[src/rtl/proc_mem_pkg.sv]
// Shared types and constants for the memory-access stage of the 18-bit pipeline.
package proc_mem_pkg;

    localparam int WORD_W = 18;
    localparam int CH_W   = 6;

    localparam logic [1:0] RGB_FULL = 2'b00;
    localparam logic [1:0] RGB_R    = 2'b01;
    localparam logic [1:0] RGB_G    = 2'b10;
    localparam logic [1:0] RGB_B    = 2'b11;

    typedef enum logic [2:0] {
        IDLE,
        RD_WAIT,
        WR_WAIT,
        RMW_RD,
        RMW_WR
    } mem_state_t;

endpackage

[src/rtl/rgb_lane_merge.sv]
// Extracts a zero-extended 6-bit colour channel from a word and merges a channel back into a word.
module rgb_lane_merge
    import proc_mem_pkg::*;
(
    input  logic [WORD_W-1:0] word_i,
    input  logic [CH_W-1:0]   field_i,
    input  logic [1:0]        sel_i,
    output logic [WORD_W-1:0] extract_o,
    output logic [WORD_W-1:0] merge_o
);

    // A full-word select leaves the word untouched in both directions.
    always_comb begin
        extract_o = word_i;
        merge_o   = word_i;
        case (sel_i)
            RGB_R: begin
                extract_o                = {{(WORD_W-CH_W){1'b0}}, word_i[CH_W-1:0]};
                merge_o[CH_W-1:0]        = field_i;
            end
            RGB_G: begin
                extract_o                = {{(WORD_W-CH_W){1'b0}}, word_i[2*CH_W-1:CH_W]};
                merge_o[2*CH_W-1:CH_W]   = field_i;
            end
            RGB_B: begin
                extract_o                = {{(WORD_W-CH_W){1'b0}}, word_i[3*CH_W-1:2*CH_W]};
                merge_o[3*CH_W-1:2*CH_W] = field_i;
            end
            default: ;
        endcase
    end

endmodule

[src/rtl/memory_access_stage.sv]
// M stage: loads/stores over a req/ack bus with RGB channel read-modify-write, stalls until done.
// Optional MEM_TIMEOUT_EN aborts an access after TIMEOUT_CYCLES wait cycles and sets mem_err.
module memory_access_stage
    import proc_mem_pkg::*;
#(
    parameter int ADDR_W         = 10,
    parameter int TIMEOUT_CYCLES = 255
) (
    input  logic              clk,
    input  logic              rst,
    input  logic              RegWriteM,
    input  logic              MemWriteM,
    input  logic              ResultSrcM,
    input  logic [4:0]        RD_M,
    input  logic [WORD_W-1:0] PCPlus4M,
    input  logic [WORD_W-1:0] ALU_ResultM,
    input  logic [WORD_W-1:0] WriteDataM,
    input  logic [1:0]        RGB_M,
    output logic              mem_req,
    output logic              mem_we,
    output logic [ADDR_W-1:0] mem_addr,
    output logic [WORD_W-1:0] mem_wdata,
    input  logic              mem_ack,
    input  logic [WORD_W-1:0] mem_rdata,
    output logic              StallM,
    output logic              RegWriteW,
    output logic              ResultSrcW,
    output logic [4:0]        RD_W,
    output logic [WORD_W-1:0] PCPlus4W,
    output logic [WORD_W-1:0] ALU_ResultW,
    output logic [WORD_W-1:0] ReadDataW,
    output logic [1:0]        RGB_W,
    output logic              mem_err
);

    mem_state_t        state_q, state_d;
    logic [WORD_W-1:0] capt_q, capt_d;
    logic              regWrite_q, resultSrc_q;
    logic [4:0]        rd_q;
    logic [WORD_W-1:0] pcPlus4_q, aluResult_q, readData_q, readData_d;
    logic [1:0]        rgb_q;

    logic              access, rgbFull, done, abort, reqRaw, weRaw;
    logic [WORD_W-1:0] wdataRaw, laneField, mergedWord;

    assign access   = MemWriteM | ResultSrcM;
    assign rgbFull  = (RGB_M == RGB_FULL);
    assign mem_addr = ALU_ResultM[ADDR_W-1:0];

    rgb_lane_merge u_lane (
        .word_i    (capt_q),
        .field_i   (WriteDataM[CH_W-1:0]),
        .sel_i     (RGB_M),
        .extract_o (),
        .merge_o   (mergedWord)
    );

    rgb_lane_merge u_extract (
        .word_i    (mem_rdata),
        .field_i   (WriteDataM[CH_W-1:0]),
        .sel_i     (RGB_M),
        .extract_o (laneField),
        .merge_o   ()
    );

`ifdef MEM_TIMEOUT_EN
    localparam int CNT_W = $clog2(TIMEOUT_CYCLES + 1);
    logic [CNT_W-1:0] cnt_q;
    logic             err_q;
    logic             timeoutHit;

    assign timeoutHit = (state_q != IDLE) && (cnt_q == CNT_W'(TIMEOUT_CYCLES));
    assign mem_err    = err_q;

    logic unusedBits;
    assign unusedBits = ^ALU_ResultM[WORD_W-1:ADDR_W];
`else
    logic timeoutHit;
    assign timeoutHit = 1'b0;
    assign mem_err    = 1'b0;

    logic unusedBits;
    assign unusedBits = ^{ALU_ResultM[WORD_W-1:ADDR_W], TIMEOUT_CYCLES[0]};
`endif

    // Both MemWriteM and ResultSrcM set falls into the store branches.
    always_comb begin
        state_d  = state_q;
        capt_d   = capt_q;
        reqRaw   = 1'b0;
        weRaw    = 1'b0;
        wdataRaw = WriteDataM;
        done     = 1'b0;
        abort    = 1'b0;
        case (state_q)
            IDLE: begin
                if (access) begin
                    reqRaw = 1'b1;
                    if (MemWriteM && rgbFull) begin
                        weRaw = 1'b1;
                        if (mem_ack) done = 1'b1;
                        else         state_d = WR_WAIT;
                    end else if (MemWriteM) begin
                        if (mem_ack) begin
                            capt_d  = mem_rdata;
                            state_d = RMW_WR;
                        end else begin
                            state_d = RMW_RD;
                        end
                    end else begin
                        if (mem_ack) done = 1'b1;
                        else         state_d = RD_WAIT;
                    end
                end
            end
            RD_WAIT: begin
                reqRaw = 1'b1;
                if (mem_ack) begin
                    done    = 1'b1;
                    state_d = IDLE;
                end
            end
            WR_WAIT: begin
                reqRaw = 1'b1;
                weRaw  = 1'b1;
                if (mem_ack) begin
                    done    = 1'b1;
                    state_d = IDLE;
                end
            end
            RMW_RD: begin
                reqRaw = 1'b1;
                if (mem_ack) begin
                    capt_d  = mem_rdata;
                    state_d = RMW_WR;
                end
            end
            RMW_WR: begin
                reqRaw   = 1'b1;
                weRaw    = 1'b1;
                wdataRaw = mergedWord;
                if (mem_ack) begin
                    done    = 1'b1;
                    state_d = IDLE;
                end
            end
            default: state_d = IDLE;
        endcase

        // An expired wait drops the request, which also skips any pending RMW write.
        if (timeoutHit) begin
            reqRaw  = 1'b0;
            weRaw   = 1'b0;
            done    = 1'b1;
            abort   = 1'b1;
            state_d = IDLE;
        end
    end

    assign mem_req   = reqRaw & ~rst;
    assign mem_we    = weRaw;
    assign mem_wdata = wdataRaw;
    assign StallM    = access & ~done;

    always_comb begin
        readData_d = '0;
        if (abort)
            readData_d = '1;
        else if (ResultSrcM && !MemWriteM)
            readData_d = rgbFull ? mem_rdata : laneField;
    end

    always_ff @(posedge clk) begin
        if (rst) begin
            state_q     <= IDLE;
            capt_q      <= '0;
            regWrite_q  <= 1'b0;
            resultSrc_q <= 1'b0;
            rd_q        <= '0;
            pcPlus4_q   <= '0;
            aluResult_q <= '0;
            readData_q  <= '0;
            rgb_q       <= '0;
        end else begin
            state_q <= state_d;
            capt_q  <= capt_d;
            if (StallM) begin
                regWrite_q  <= 1'b0;
                resultSrc_q <= 1'b0;
                rd_q        <= '0;
                pcPlus4_q   <= '0;
                aluResult_q <= '0;
                readData_q  <= '0;
                rgb_q       <= '0;
            end else begin
                regWrite_q  <= RegWriteM;
                resultSrc_q <= ResultSrcM;
                rd_q        <= RD_M;
                pcPlus4_q   <= PCPlus4M;
                aluResult_q <= ALU_ResultM;
                readData_q  <= readData_d;
                rgb_q       <= RGB_M;
            end
        end
    end

`ifdef MEM_TIMEOUT_EN
    always_ff @(posedge clk) begin
        if (rst) begin
            cnt_q <= '0;
            err_q <= 1'b0;
        end else begin
            if (done || mem_ack)
                cnt_q <= '0;
            else if (reqRaw)
                cnt_q <= cnt_q + 1'b1;
            if (abort)
                err_q <= 1'b1;
        end
    end
`endif

    assign RegWriteW   = regWrite_q;
    assign ResultSrcW  = resultSrc_q;
    assign RD_W        = rd_q;
    assign PCPlus4W    = pcPlus4_q;
    assign ALU_ResultW = aluResult_q;
    assign ReadDataW   = readData_q;
    assign RGB_W       = rgb_q;

endmodule
[config.mk]
export PLATFORM = asap7
export DESIGN_NAME = memory_access_stage
export DESIGN_NICKNAME = d
export VERILOG_FILES = /design/src/rtl/proc_mem_pkg.sv /design/src/rtl/rgb_lane_merge.sv /design/src/rtl/memory_access_stage.sv
export SDC_FILE = /design/constraint.sdc
export NUM_CORES = 1
export LEC_CHECK = 0
export BUFFER_PORTS_ARGS = -buffer_cell BUFx4_ASAP7_75t_R
export CORE_ASPECT_RATIO = 0.75
export CORE_MARGIN = 1
export CORE_UTILIZATION = 30
export CORNER = BC
export CTS_CLUSTER_DIAMETER = 20
export DETAILED_ROUTE_END_ITERATION = 7
export SYNTH_ARGS = -nofsm -noshare
export SYNTH_HDL_FRONTEND = slang
export SYNTH_SLANG_ARGS = --single-unit
[constraint.sdc]
# times in ps, capacitances in fF
create_clock -name clk -period 410 [get_ports clk]
set_input_delay 0 -clock clk [delete_from_list [all_inputs] [get_ports clk]]
set_output_delay 0 -clock clk [all_outputs]
set_load 2 [all_outputs]
# After elaboration in Yosys (flattened, before gate mapping)
# Cells that the tools add are included.
# op_classes
eq_ne,14
n_mux,30
bitwise_logic,6
reduce_logical,13
# ops
cell,n
$mux W18,6
$pmux W18 S3,1
$pmux W18 S2,1
$mux W3,8
$mux W6,3
$pmux W3 S3,1
$ne A2 B2 Y1 const B,4
$mux W1,7
$eq A3 B2 Y1 const B,2
$ne A3 B3 Y1 const B,2
$pmux W1 S2,3
$reduce_or A3 Y1,2
$reduce_and A5 Y1,1
$eq A2 B2 Y1 const B,2
$reduce_and A4 Y1,1
$reduce_or A2 Y1,2
$reduce_or A4 Y1,1
$eq A3 B1 Y1 const B,1
$eq A3 B3 Y1 const B,1
$logic_not A3 Y1,1
$not A1 Y1,3
$and A1 B1 Y1,2
$eq A2 B1 Y1 const B,1
$logic_and A1 B1 Y1,2
5 further kinds,5
# totals
ff_bits,84
inputBits,85
output_inout_bits,95

# Longest topological paths before layout
# Gate-level depths: netlist of run 1.
# depth
depth_word,8
ltp_mapped,8

# Cells and area by module
# Synthesis of run 1 repeated with hierarchy kept, for this count alone.
# hier_totals
hier_cells,585
area_unflattened_um2,74.066
# by_module_without_submodules
module,instances,cells_each,area_each_um2,seq_area_each_um2
memory_access_stage,1,415,56.570,24.494
rgb_lane_merge,2,85,8.748,0.000

# Least setup slack after synthesis of run 1
# Ideal clock, no wire load.
# synth_path
kind,register to register
from,register state_q[0]
to,register capt_q[6]
arrival_time_ps,177.4
t_required_ps,394.8
setup_slack_ps,217.5
stages_incl_launch_ff,8
path_buffers,2
cell_sequence,DFFHQNx1 -> NAND2x1 -> OA21x2 -> OR3x1 -> BUFx3 -> BUFx3 -> NAND2x1 -> OA211x2
# synth_via
elab_chain_len,3
# synth_rtl
item,line,rtl
"start, declared",memory_access_stage.sv:36,"mem_state_t state_q, state_d;"
"start signal, assigned",memory_access_stage.sv:185,state_q <= state_d;
$eq A3 B2 Y1 or $logic_not A3 Y1 (tied branches),memory_access_stage.sv:95,case (state_q)
$reduce_bool A2 Y1 (no source line) or $ne A2 B2 Y1 (tied branches),-,
$reduce_and A4 Y1 (no source line),-,
"end signal, assigned",memory_access_stage.sv:186,capt_q <= capt_d;
"end, declared",memory_access_stage.sv:37,"logic [WORD_W-1:0] capt_q, capt_d;"
# Several ways; a longest one is shown, not always the timed one.
# A chain may end at the register's enable or synchronous reset.

# Final worst setup path of run 1
# layout_path
from,register state_q[2]
to,output port mem_wdata[5]
# layout_via
elab_chain_len,2
# layout_rtl
item,line,rtl
$eq A3 B3 Y1,memory_access_stage.sv:95,
$mux W18,memory_access_stage.sv:95,
"end, declared",memory_access_stage.sv:22,"output logic [WORD_W-1:0] mem_wdata,"
# No other way between the ends.

==> metrics.md, run 1 <==
| Metric | Value |
|---|---|
| Initial core utilization | a little under a third |
| Number of different library cells in the post-synthesis netlist | 24 |
| Cts bufs inserted | 9 |
| Router iterations before antenna repair | 3 |
| Overflow left after global routing | 0 |
| Number of nets in the synthesized netlist | 486 |
| Number of buffers between clock root and the deepest sink | 2 |
| IO Count | 180 |
| Number of inserted diodes | 0 |
| Most frequent CP cell | AO21x1 |
| Overall track demand over capacity in global routing | under 10% |
| Setup Buffers After CTS | 0 |
| Synth Cell Area | slightly above 50 um^2 |
| Reg power frac | a little over two fifths |
| Critical Path End Type | output port |
| Global placement routability congestion | about 0.53 |
| Internal cell power | 0.623 mW |
| Highest-delay cell along the critical path | DFFHQNx1 |
| Number of DRC violations after detailed routing | 0 |
| Endpoints failing hold | 0 |
| Average wire per standard cell | roughly 1.7 um |
| Clock latency on the worst-skew pair | slightly below 50 ps |
| Upper clock frequency limit | roughly 3500 MHz |
| Relative contribution of the clock network to total power | 23.2% |
| WP data arrival | 285 ps |
| Sw frac | between 20% and 30% |
| Setup repair after global routing missed its margin | no |
| Clock tree from TritonCTS | built |
| Minimum clock period after layout | 285 ps |
| Post-synthesis area per instance | around 0.13 um^2 |
| Portion of the post-synthesis area used by sequential elements | 47.9% |
| Final ANT Viol Nets | 0 |
| Post-DP Area | slightly below 70 um^2 |
| Post-Route WL | 1450 um |
| Die area | ~230 um^2 |
| Max-slew violation count | 0 |
| Power per cell area | between 10000 and 15000 nW/um^2 |
| Worst Skew | 3.21 ps |
| Highest net fanout along the worst path | 13 |
| Number of flip-flops and latches in the synthesized netlist | 84 |
| Clock tree root buffer cell | BUFx4 |
| Clock-pin slew on the worst setup and hold paths | between 20 and 25 ps |
| Die width | about 17 um |
| Largest net degree at the start of global routing | between 40 and 50 |
| Post-layout utilization of the core | 52.2% |
| Crit Path Category | reg -> out |
| Number of buffers inserted by hold repair at cts | approximately 130 |
| Run status | finished clean |
| Number of maximum-capacitance violations | 0 |
| Psw | between 0.2 and 0.3 mW |
| Buf/Inv on CP | 2 |
| Total leakage power | between 50 and 60 nW |
| Area added between synthesis and finish | 69.6% |
| Final-stage net count | 851 |
| Detailed placer's ending HPWL | approximately 1000 um |
| Post-CTS Resized | 0 |
| M3 routed wirelength | about 690 um |
| Post-route setup TNS | 0 ps |
| Share of final-layout standard cells stronger than drive strength 1 | 67.4% |
| Via count of the first global-routing pass | ~4400 |
| Count of vias placed by the detailed router | around 4700 |
| Global-route wire length before repair | ~2100 um |
| Delay contributed by the slowest stage of the critical path | ~65 ps |
| Combinational group share of total power | 33.9% |
| Vias per Instance | between 5 and 6 |
| Share of the clock period used by the worst path after layout | between 60% and 70% |
| WL M2 | about 500 um |
| Maximum VDD drop | ~2.8 mV |
| Kind of launch point of the worst setup path | flop |
| Count of standard-cell rows | a little over 40 |
| Relative slew slack | between 50% and 60% |
| Actual slew at the worst max-slew pin | 134 ps |
| Die Span Y | roughly 13 um |
| Drt first-iter violations | 77 |
| Critical Path, Cell by Cell | INVx1 > NAND2x1 > AO21x1 > NOR2x1 > AO21x1 > BUFx4 |
| Mapped Cells | approximately 400 |
| M4 wire len | about 120 um |
| Setup-failing EPs final | 0 |
| H-Tree Level Count | 3 |
| Total non-filler cell area in the finished layout | between 80 and 90 um^2 |
| Required time reported for the critical path endpoint | roughly 410 ps |
| Core region area | approximately 170 um^2 |
| Clock sink count | between 80 and 90 |
| Count of warnings emitted by yosys | 1 |
| Category of cells accounting for the largest share of critical-path delay | flip-flops |
| Number of port buffers | between 150 and 200 |
| Tightest Hold Check Type | in -> reg |
==> layout by cell type (no fill, tap or decap), drive strengths merged, types with 2 or more instances in the layout <==
| master | instances |
|---|---|
| AND4 | 3 |
| OR2 | 7 |
| AO21 | 34 |
| DFFHQN | 84 |
| BUF | 397 |
| AND3 | 5 |
| OA211 | 32 |
| OA21 | 3 |
| OAI21 | 2 |
| NAND2 | 29 |
| NOR2 | 15 |
| AOI21 | 2 |
| CKINVDC | 4 |
| OR3 | 3 |
| INV | 72 |
| AND2 | 74 |
==> power groups by stage <==
stage          logic, mW  registers, mW  clock network, mW
4_1_cts            0.284          0.381              0.211
6_report           0.301          0.381              0.206
3_5_place_dp       0.251          0.394                  0
5_1_grt            0.314          0.384              0.220
3_3_place_gp       0.250          0.394                  0
2_1_floorplan      0.175          0.386                  0
==> routing by layer <==
| layer | up-vias | share of wire, % | track usage (%) |
|---|---|---|---|
| M1 | 1957 | - | - |
| M2 | 2284 | 35 | 14.3 |
| M3 | 280 | 48 | 14.4 |
| M4 | 149 | 8.0 | 2.93 |
| M5 | 0 | 9.1 | 4.81 |
| M6 | 0 | 0 | 0 |
| M7 | - | 0 | 0 |
==> tightest hold or removal path: cells and delay by family <==
kind	cells	cell delay (ps)
buffers and inverters	3	49
and+or+nand+nor	1	14
==> metrics by stage <==
step	std cells	hold WS [ps]	setup slack, ps	total power [mW]
6_report	853	1.27	125	0.889
4_1_cts	777	-32.9	124	0.876
5_1_grt	853	-0.306	109	0.917
3_3_place_gp	629	18.0	165	0.644
2_1_floorplan	401	1.95	217	0.562
3_5_place_dp	629	18.1	163	0.645
==> cells by family after synthesis <==
group / synth area share, %
other: 0.0855
AND/OR/NAND/NOR: 25.7
AO/OA/AOI/OAI: 14.9
flip-flops: 47.9
buffers and inverters: 11.5
==> layout make-up <==
type | instances | area, um^2
Clock buffer | 10 | 1.15
Clock inverter | 6 | 1.46
Fill cell | 866 | 79.4
Inverter | 70 | 3.06
Multi-Input combinational cell | 213 | 20.7
Sequential cell | 84 | 24.5
Tap cell | 82 | 2.39
Tie cell | 1 | 0.0437
Timing Repair Buffer | 387 | 33.4
==> worst paths after layout <==
path               from      endpoint  cells after the start  slack (ps)
max          state_q[2]  mem_wdata[5]                      6         125
min            RGB_M[1]      RGB_W[1]                      4           1
max reg2reg  state_q[1]     capt_q[2]                      7         147
min reg2reg   capt_q[8]     capt_q[8]                      2          59
==> state kept, by name (all words and copies together) (netlist names) <==
| register | flops |
|---|---|
| ALU_ResultW | 18 |
| PCPlus4W | 18 |
| RD_W | 5 |
| RGB_W | 2 |
| ReadDataW | 18 |
| RegWriteW | 1 |
| ResultSrcW | 1 |
| capt_q | 18 |
| state_q | 3 |
==> synthesized netlist by cell type <==
master | count | share of area, %
AO221x1 | 1 | 0.29
NOR3x1 | 1 | 0.31
BUFx2 | 26 | 3.7
AND4x1 | 3 | 0.60
NAND2x1 | 29 | 5.0
AOI21x1 | 2 | 0.46
AO21x1 | 34 | 5.8
BUFx3 | 2 | 0.34
AND2x2 | 62 | 11
OAI21x1 | 2 | 0.46
OR2x2 | 7 | 1.2
BUFx6f | 5 | 1.4
OR4x1 | 1 | 0.20
NAND3x1 | 1 | 0.31
OR3x1 | 3 | 0.51
TIELOx1 | 1 | 0.086
NOR2x1 | 14 | 2.4
INVx1 | 70 | 6.0
AND2x4 | 12 | 3.4
DFFHQNx1 | 84 | 48
OA21x2 | 3 | 0.60
OA211x2 | 32 | 7.3
NOR2x2 | 1 | 0.29
AND3x1 | 5 | 0.86
Power figures use the tool's default switching activity.
==> run 2: changes to the inputs <==
==> constraint.sdc (replaced) <==
# times in ps, capacitances in fF
create_clock -name clk -period 290 [get_ports clk]
set_input_delay 0 -clock clk [delete_from_list [all_inputs] [get_ports clk]]
set_output_delay 0 -clock clk [all_outputs]
set_load 2 [all_outputs]
==> run 2 against run 1 <==
  * Via count up 3.6%
  * Combinational power up 44%
  * Non-clock buffer count up 22
  * Sequential share of layout area down 0.48 points
  * Register-to-register slack worse by 99 ps
  * Largest power group unchanged
  * Highest routed layer unchanged
==> metrics.md, run 2 (same netlist as run 1, synthesis figures left out) <==
| Metric | Value |
|---|---|
| Clock tree from TritonCTS | built |
| Setup WS pre-CTS | 63.4 ps |
| Total non-filler cell area in the finished layout | approximately 90 um^2 |
| Clock latency on the worst-skew pair | ~50 ps |
| Buf/Inv on CP | 2 |
| Highest-count cells in the layout ignoring fill and taps | BUFx2, BUFx4, DFFHQNx1 |
| Upper clock frequency limit | about 3700 MHz |
| Area added between synthesis and finish | 72.6% |
| Die area | approximately 230 um^2 |
| Count of vias placed by the detailed router | ~4800 |
| M3 GRT Util | roughly 15% |
| Setup repair after global routing missed its margin | no |
| Max-slew violation count | 0 |
| Crit Path Category | reg -> out |
| Clock tree root buffer cell | BUFx4 |
| Endpoints failing hold | 0 |
| Die Span Y | 13.3 um |
| Number of DRC violations after detailed routing | 0 |
| Overall track demand over capacity in global routing | between 7 and 8% |
| Setup-failing EPs final | 0 |
| Total leakage power | between 50 and 60 nW |
| Run status | finished clean |
| Via count of the first global-routing pass | about 4400 |
| Most frequent standard cell in the layout excluding fill and tap cells | BUFx2 |
| Busiest layer in global routing | M3 |
| Delay contributed by the slowest stage of the critical path | between 60 and 70 ps |
| H-Tree Level Count | 3 |
| Number of buffers between clock root and the deepest sink | 2 |
| Share of final-layout standard cells stronger than drive strength 1 | approximately two thirds |
| Highest-delay cell along the critical path | DFFHQNx1 |
| Critical Path End Type | output port |
| Fraction of M2 tracks used by global routing | between 10 and 15% |
| Die width | between 15 and 20 um |
| Setup ws final | 20.2 ps |
| Largest net degree at the start of global routing | 46 |
| Post-route setup TNS | 0 ps |
| Share of the clock period used by the worst path after layout | 93.0% |
| Actual slew at the worst max-slew pin | 129 ps |
| WP data arrival | between 200 and 300 ps |
| Relative slew slack | between 50% and 60% |
| Global routing M4 resource utilization | between 3 and 4% |
| Final ANT Viol Nets | 0 |
| Number of port buffers | ~180 |
| Critical Path, Cell by Cell | INVx1 > NAND2x1 > AO21x2 > NOR2x1 > AO21x1 > BUFx4 |
| Number of maximum-capacitance violations | 0 |
| Tightest Hold Check Type | in -> reg |
| Average wire per standard cell | ~1.7 um |
| Drt first-iter violations | between 60 and 70 |
| Count of standard-cell rows | 41 |
| Router iterations before antenna repair | 4 |
| Maximum VDD drop | 4.95 mV |
| Number of inserted diodes | 0 |
| Kind of launch point of the worst setup path | flop |
| Required time reported for the critical path endpoint | approximately 290 ps |
| Cts bufs inserted | 9 |
| Vias per Instance | 5.53 |
| Global-route wire length before repair | ~2100 um |
| Global placement routability congestion | ~0.54 |
| Minimum clock period after layout | roughly 270 ps |
| Post-layout utilization of the core | a little over half |
| Post-DP Area | between 60 and 70 um^2 |
| IO Count | 180 |
| Clock sink count | 84 |
| Final Hold Slack | about 1.1 ps |
| Category of cells accounting for the largest share of critical-path delay | flip-flops |
| Worst Skew | between 3 and 4 ps |
| Highest net fanout along the worst path | 13 |
| Detailed placer's ending HPWL | a little over 1000 um |
| Overflow left after global routing | 0 |
| Clock-pin slew on the worst setup and hold paths | roughly 23 ps |
| Core region area | around 170 um^2 |
| Post-Route WL | approximately 1500 um |
| Power per cell area | 14700 nW/um^2 |
| Final-stage net count | roughly 870 |
| Initial core utilization | a little under a third |
## run 2: repair_timing
action,4_1_cts,5_1_grt
setup buffers,0,0
hold buffers,132,97
resized for setup,0,1
hold endpoints to repair,84,66
endpoints found under the setup margin,0,6
## run 2: path summary, 6_finish.rpt
kind	startpoint	cells past startpoint	slack, ps	end
min	RGB_M[1]	4	1	RGB_W[1]
min reg2reg	capt_q[6]	2	59	capt_q[6]
max reg2reg	state_q[2]	6	48	PCPlus4W[16]
max	state_q[2]	6	20	mem_wdata[0]
## run 2: power by group
part           internal (mW)  leakage (nW)  switching [mW]  total (mW)
Clock                  0.142          1.74           0.188       0.329
Sequential             0.505          13.7          0.0342       0.539
Combinational          0.265          43.3           0.168       0.433
## run 2: worst min-delay path: cells and delay by family
kind	cells	cell delay, ps
buffers and inverters	3	49
AND/OR/NAND/NOR	1	14
## run 2: metrics by stage
step           total power, mW  std cells
6_report                  1.30        875
5_1_grt                   1.34        875
4_1_cts                   1.28        778
3_5_place_dp             0.913        630
3_3_place_gp             0.911        630
2_1_floorplan            0.794        401
## run 2: layout make-up
type                    count  area, um^2
well taps                  82        2.39
repair buffers            409        35.0
inverters                  70        3.06
multi-input cells         213        20.8
clock inverters             6        1.14
tie cells                   1      0.0437
flip-flops and latches     84        24.5
clock buffers              10        1.36
fillers                   829        77.9
## run 2: metal layers
layer  wire (um)  up-vias
M7             0        -
M6             0        0
M5           116        0
M4           130      143
M3           723      311
M2           511     2384
M1             -     2001
==> run 3: changes to the inputs <==
--- a/config.mk
+++ b/config.mk
@@ -8,10 +8,11 @@
 export BUFFER_PORTS_ARGS = -buffer_cell BUFx4_ASAP7_75t_R
 export CORE_ASPECT_RATIO = 0.75
 export CORE_MARGIN = 1
-export CORE_UTILIZATION = 30
+export CORE_UTILIZATION = 49
 export CORNER = BC
 export CTS_CLUSTER_DIAMETER = 20
 export DETAILED_ROUTE_END_ITERATION = 7
+export PLACE_DENSITY = 0.82
 export SYNTH_ARGS = -nofsm -noshare
 export SYNTH_HDL_FRONTEND = slang
 export SYNTH_SLANG_ARGS = --single-unit
==> run 3 against run 2 <==
  * Clock skew decreased by 1.4 ps
  * Wire length increased by 7.6%
  * Cell count decreased by 5.5%
  * Power increased by 5.4%
==> metrics.md, run 3 (same netlist as run 1, synthesis figures left out) <==
| Metric | Value |
|---|---|
| M4 wire len | approximately 170 um |
| Share of the clock period used by the worst path after layout | 93.6% |
| M3 routed wirelength | between 800 and 900 um |
| IO Count | 180 |
| Setup-failing EPs final | 0 |
| Final Hold Slack | around 1 ps |
| Power per cell area | about 16000 nW/um^2 |
| Area added between synthesis and finish | 68.0% |
| Critical Path, Cell by Cell | INVx1 > NAND2x1 > AO21x2 > NOR2x1 > AO21x1 > BUFx4 |
| Delay contributed by the slowest stage of the critical path | 67 ps |
| Die Span Y | about 11 um |
| Total leakage power | 58.0 nW |
| Category of cells accounting for the largest share of critical-path delay | flip-flops |
| Required time reported for the critical path endpoint | 290 ps |
| Count of standard-cell rows | 32 |
| Overflow left after global routing | 0 |
| Initial core utilization | between 50 and 60% |
| Count of placed standard cells including taps | a little over 600 |
| Final-stage net count | about 840 |
| Critical Path End Type | output port |
| Highest net fanout along the worst path | 13 |
| Clock tree root buffer cell | BUFx4 |
| Die width | between 10 and 15 um |
| Drt first-iter violations | 90 |
| Number of non-filler instances in the completed layout | 827 |
| Overall track demand over capacity in global routing | 11.9% |
| Minimum clock period after layout | between 200 and 300 ps |
| Number of inserted diodes | 0 |
| Buf/Inv on CP | 2 |
| Post-layout utilization of the core | 84.9% |
| Actual slew at the worst max-slew pin | roughly 120 ps |
| Setup repair after global routing missed its margin | no |
| Worst Skew | 2.42 ps |
| Cts bufs inserted | 9 |
| Core region area | a little over 100 um^2 |
| WP data arrival | 271 ps |
| Highest-delay cell along the critical path | DFFHQNx1 |
| Share of final-layout standard cells stronger than drive strength 1 | between 60% and 70% |
| Largest net degree at the start of global routing | 46 |
| Setup WS pre-CTS | a little over 60 ps |
| Die area | 150 um^2 |
| Post-Route WL | about 1600 um |
| Run status | finished clean |
| Max-slew violation count | 0 |
| Final ANT Viol Nets | 0 |
| Upper clock frequency limit | around 3700 MHz |
| Count of vias placed by the detailed router | about 5000 |
| Relative slew slack | 61.0% |
| Number of DRC violations after detailed routing | 0 |
| Clock latency on the worst-skew pair | 48 ps |
| Setup ws final | around 19 ps |
| Post-route setup TNS | 0 ps |
| Detailed placer's ending HPWL | 951 um |
| Clock sink count | 84 |
| Clock-pin slew on the worst setup and hold paths | approximately 22 ps |
| WL M2 | around 500 um |
| Maximum VDD drop | 5.59 mV |
| Number of buffers between clock root and the deepest sink | 2 |
| Via count of the first global-routing pass | between 4000 and 5000 |
| Total non-filler cell area in the finished layout | ~86 um^2 |
| Number of maximum-capacitance violations | 0 |
| Crit Path Category | reg -> out |
| Overall power after layout | approximately 1.4 mW |
| Endpoints failing hold | 0 |
| H-Tree Level Count | 3 |
| Most frequent standard cell in the layout excluding fill and tap cells | BUFx2 |
| Tightest Hold Check Type | in -> reg |
| Global placement routability congestion | a little under 0.6 |
| Number of port buffers | roughly 180 |
| Kind of launch point of the worst setup path | flop |
| Post-DP Area | 68.5 um^2 |
| Global-route wire length before repair | about 2200 um |
| Average wire per standard cell | 1.93 um |
| Router iterations before antenna repair | 4 |
| Clock tree from TritonCTS | built |
| Highest-count cells in the layout ignoring fill and taps | BUFx2, BUFx4, DFFHQNx1 |
| Vias per Instance | 6.03 |
run 3: changes by cell type in the layout (fill, tap and decap cells not counted), sizes merged:
| cell | delta |
|---|---|
| BUF | -27 |
| CKINVDC | -1 |
| INV | -2 |
run 3: area by class of cell:
class	instances	area, um^2
tap	64	1.87
tie	1	0.0437
timing repair buffer	379	32.8
fill	412	15.3
clock inverter	3	0.525
sequential	84	24.5
multi-input combinational	213	20.8
clock buffer	13	2.35
inverter	70	3.06
run 3: path summary, 6_finish.rpt:
check | depth (start not counted) | endpoint | slack (ps) | start
max | 6 | mem_wdata[1] | 19 | state_q[2]
min | 4 | capt_q[9] | 1 | mem_rdata[9]
max reg2reg | 6 | RD_W[0] | 49 | state_q[2]
min reg2reg | 2 | capt_q[7] | 58 | capt_q[7]
run 3: what timing repair did:
| item | CTS | global route |
|---|---|---|
| hold endpoints to repair | 84 | 43 |
| resized for setup | 0 | 1 |
| hold buffers | 126 | 74 |
| endpoints found under the setup margin | 0 | 6 |
| setup buffers | 0 | 0 |
run 3: worst min-delay path, delay by kind of cell:
kind / cells / cell delay, ps
AO/OA/AOI/OAI: 1 / 21
buffers and inverters: 3 / 42
run 3: layer usage:
metal / vias to the layer above / share of wire, % / global-route usage (%)
M7: - / 0 / 0
M6: 0 / 0 / 0
M5: 0 / 7.7 / 6.76
M4: 137 / 10 / 3.67
M3: 416 / 50 / 24.5
M2: 2493 / 32 / 23.5
M1: 1941 / - / -
run 3: report_power, final:
group	total (mW)	leakage (nW)	internal (mW)	switching (mW)
combinational	0.429	41.9	0.258	0.171
clock	0.401	2.39	0.228	0.172
sequential	0.542	13.7	0.505	0.0365
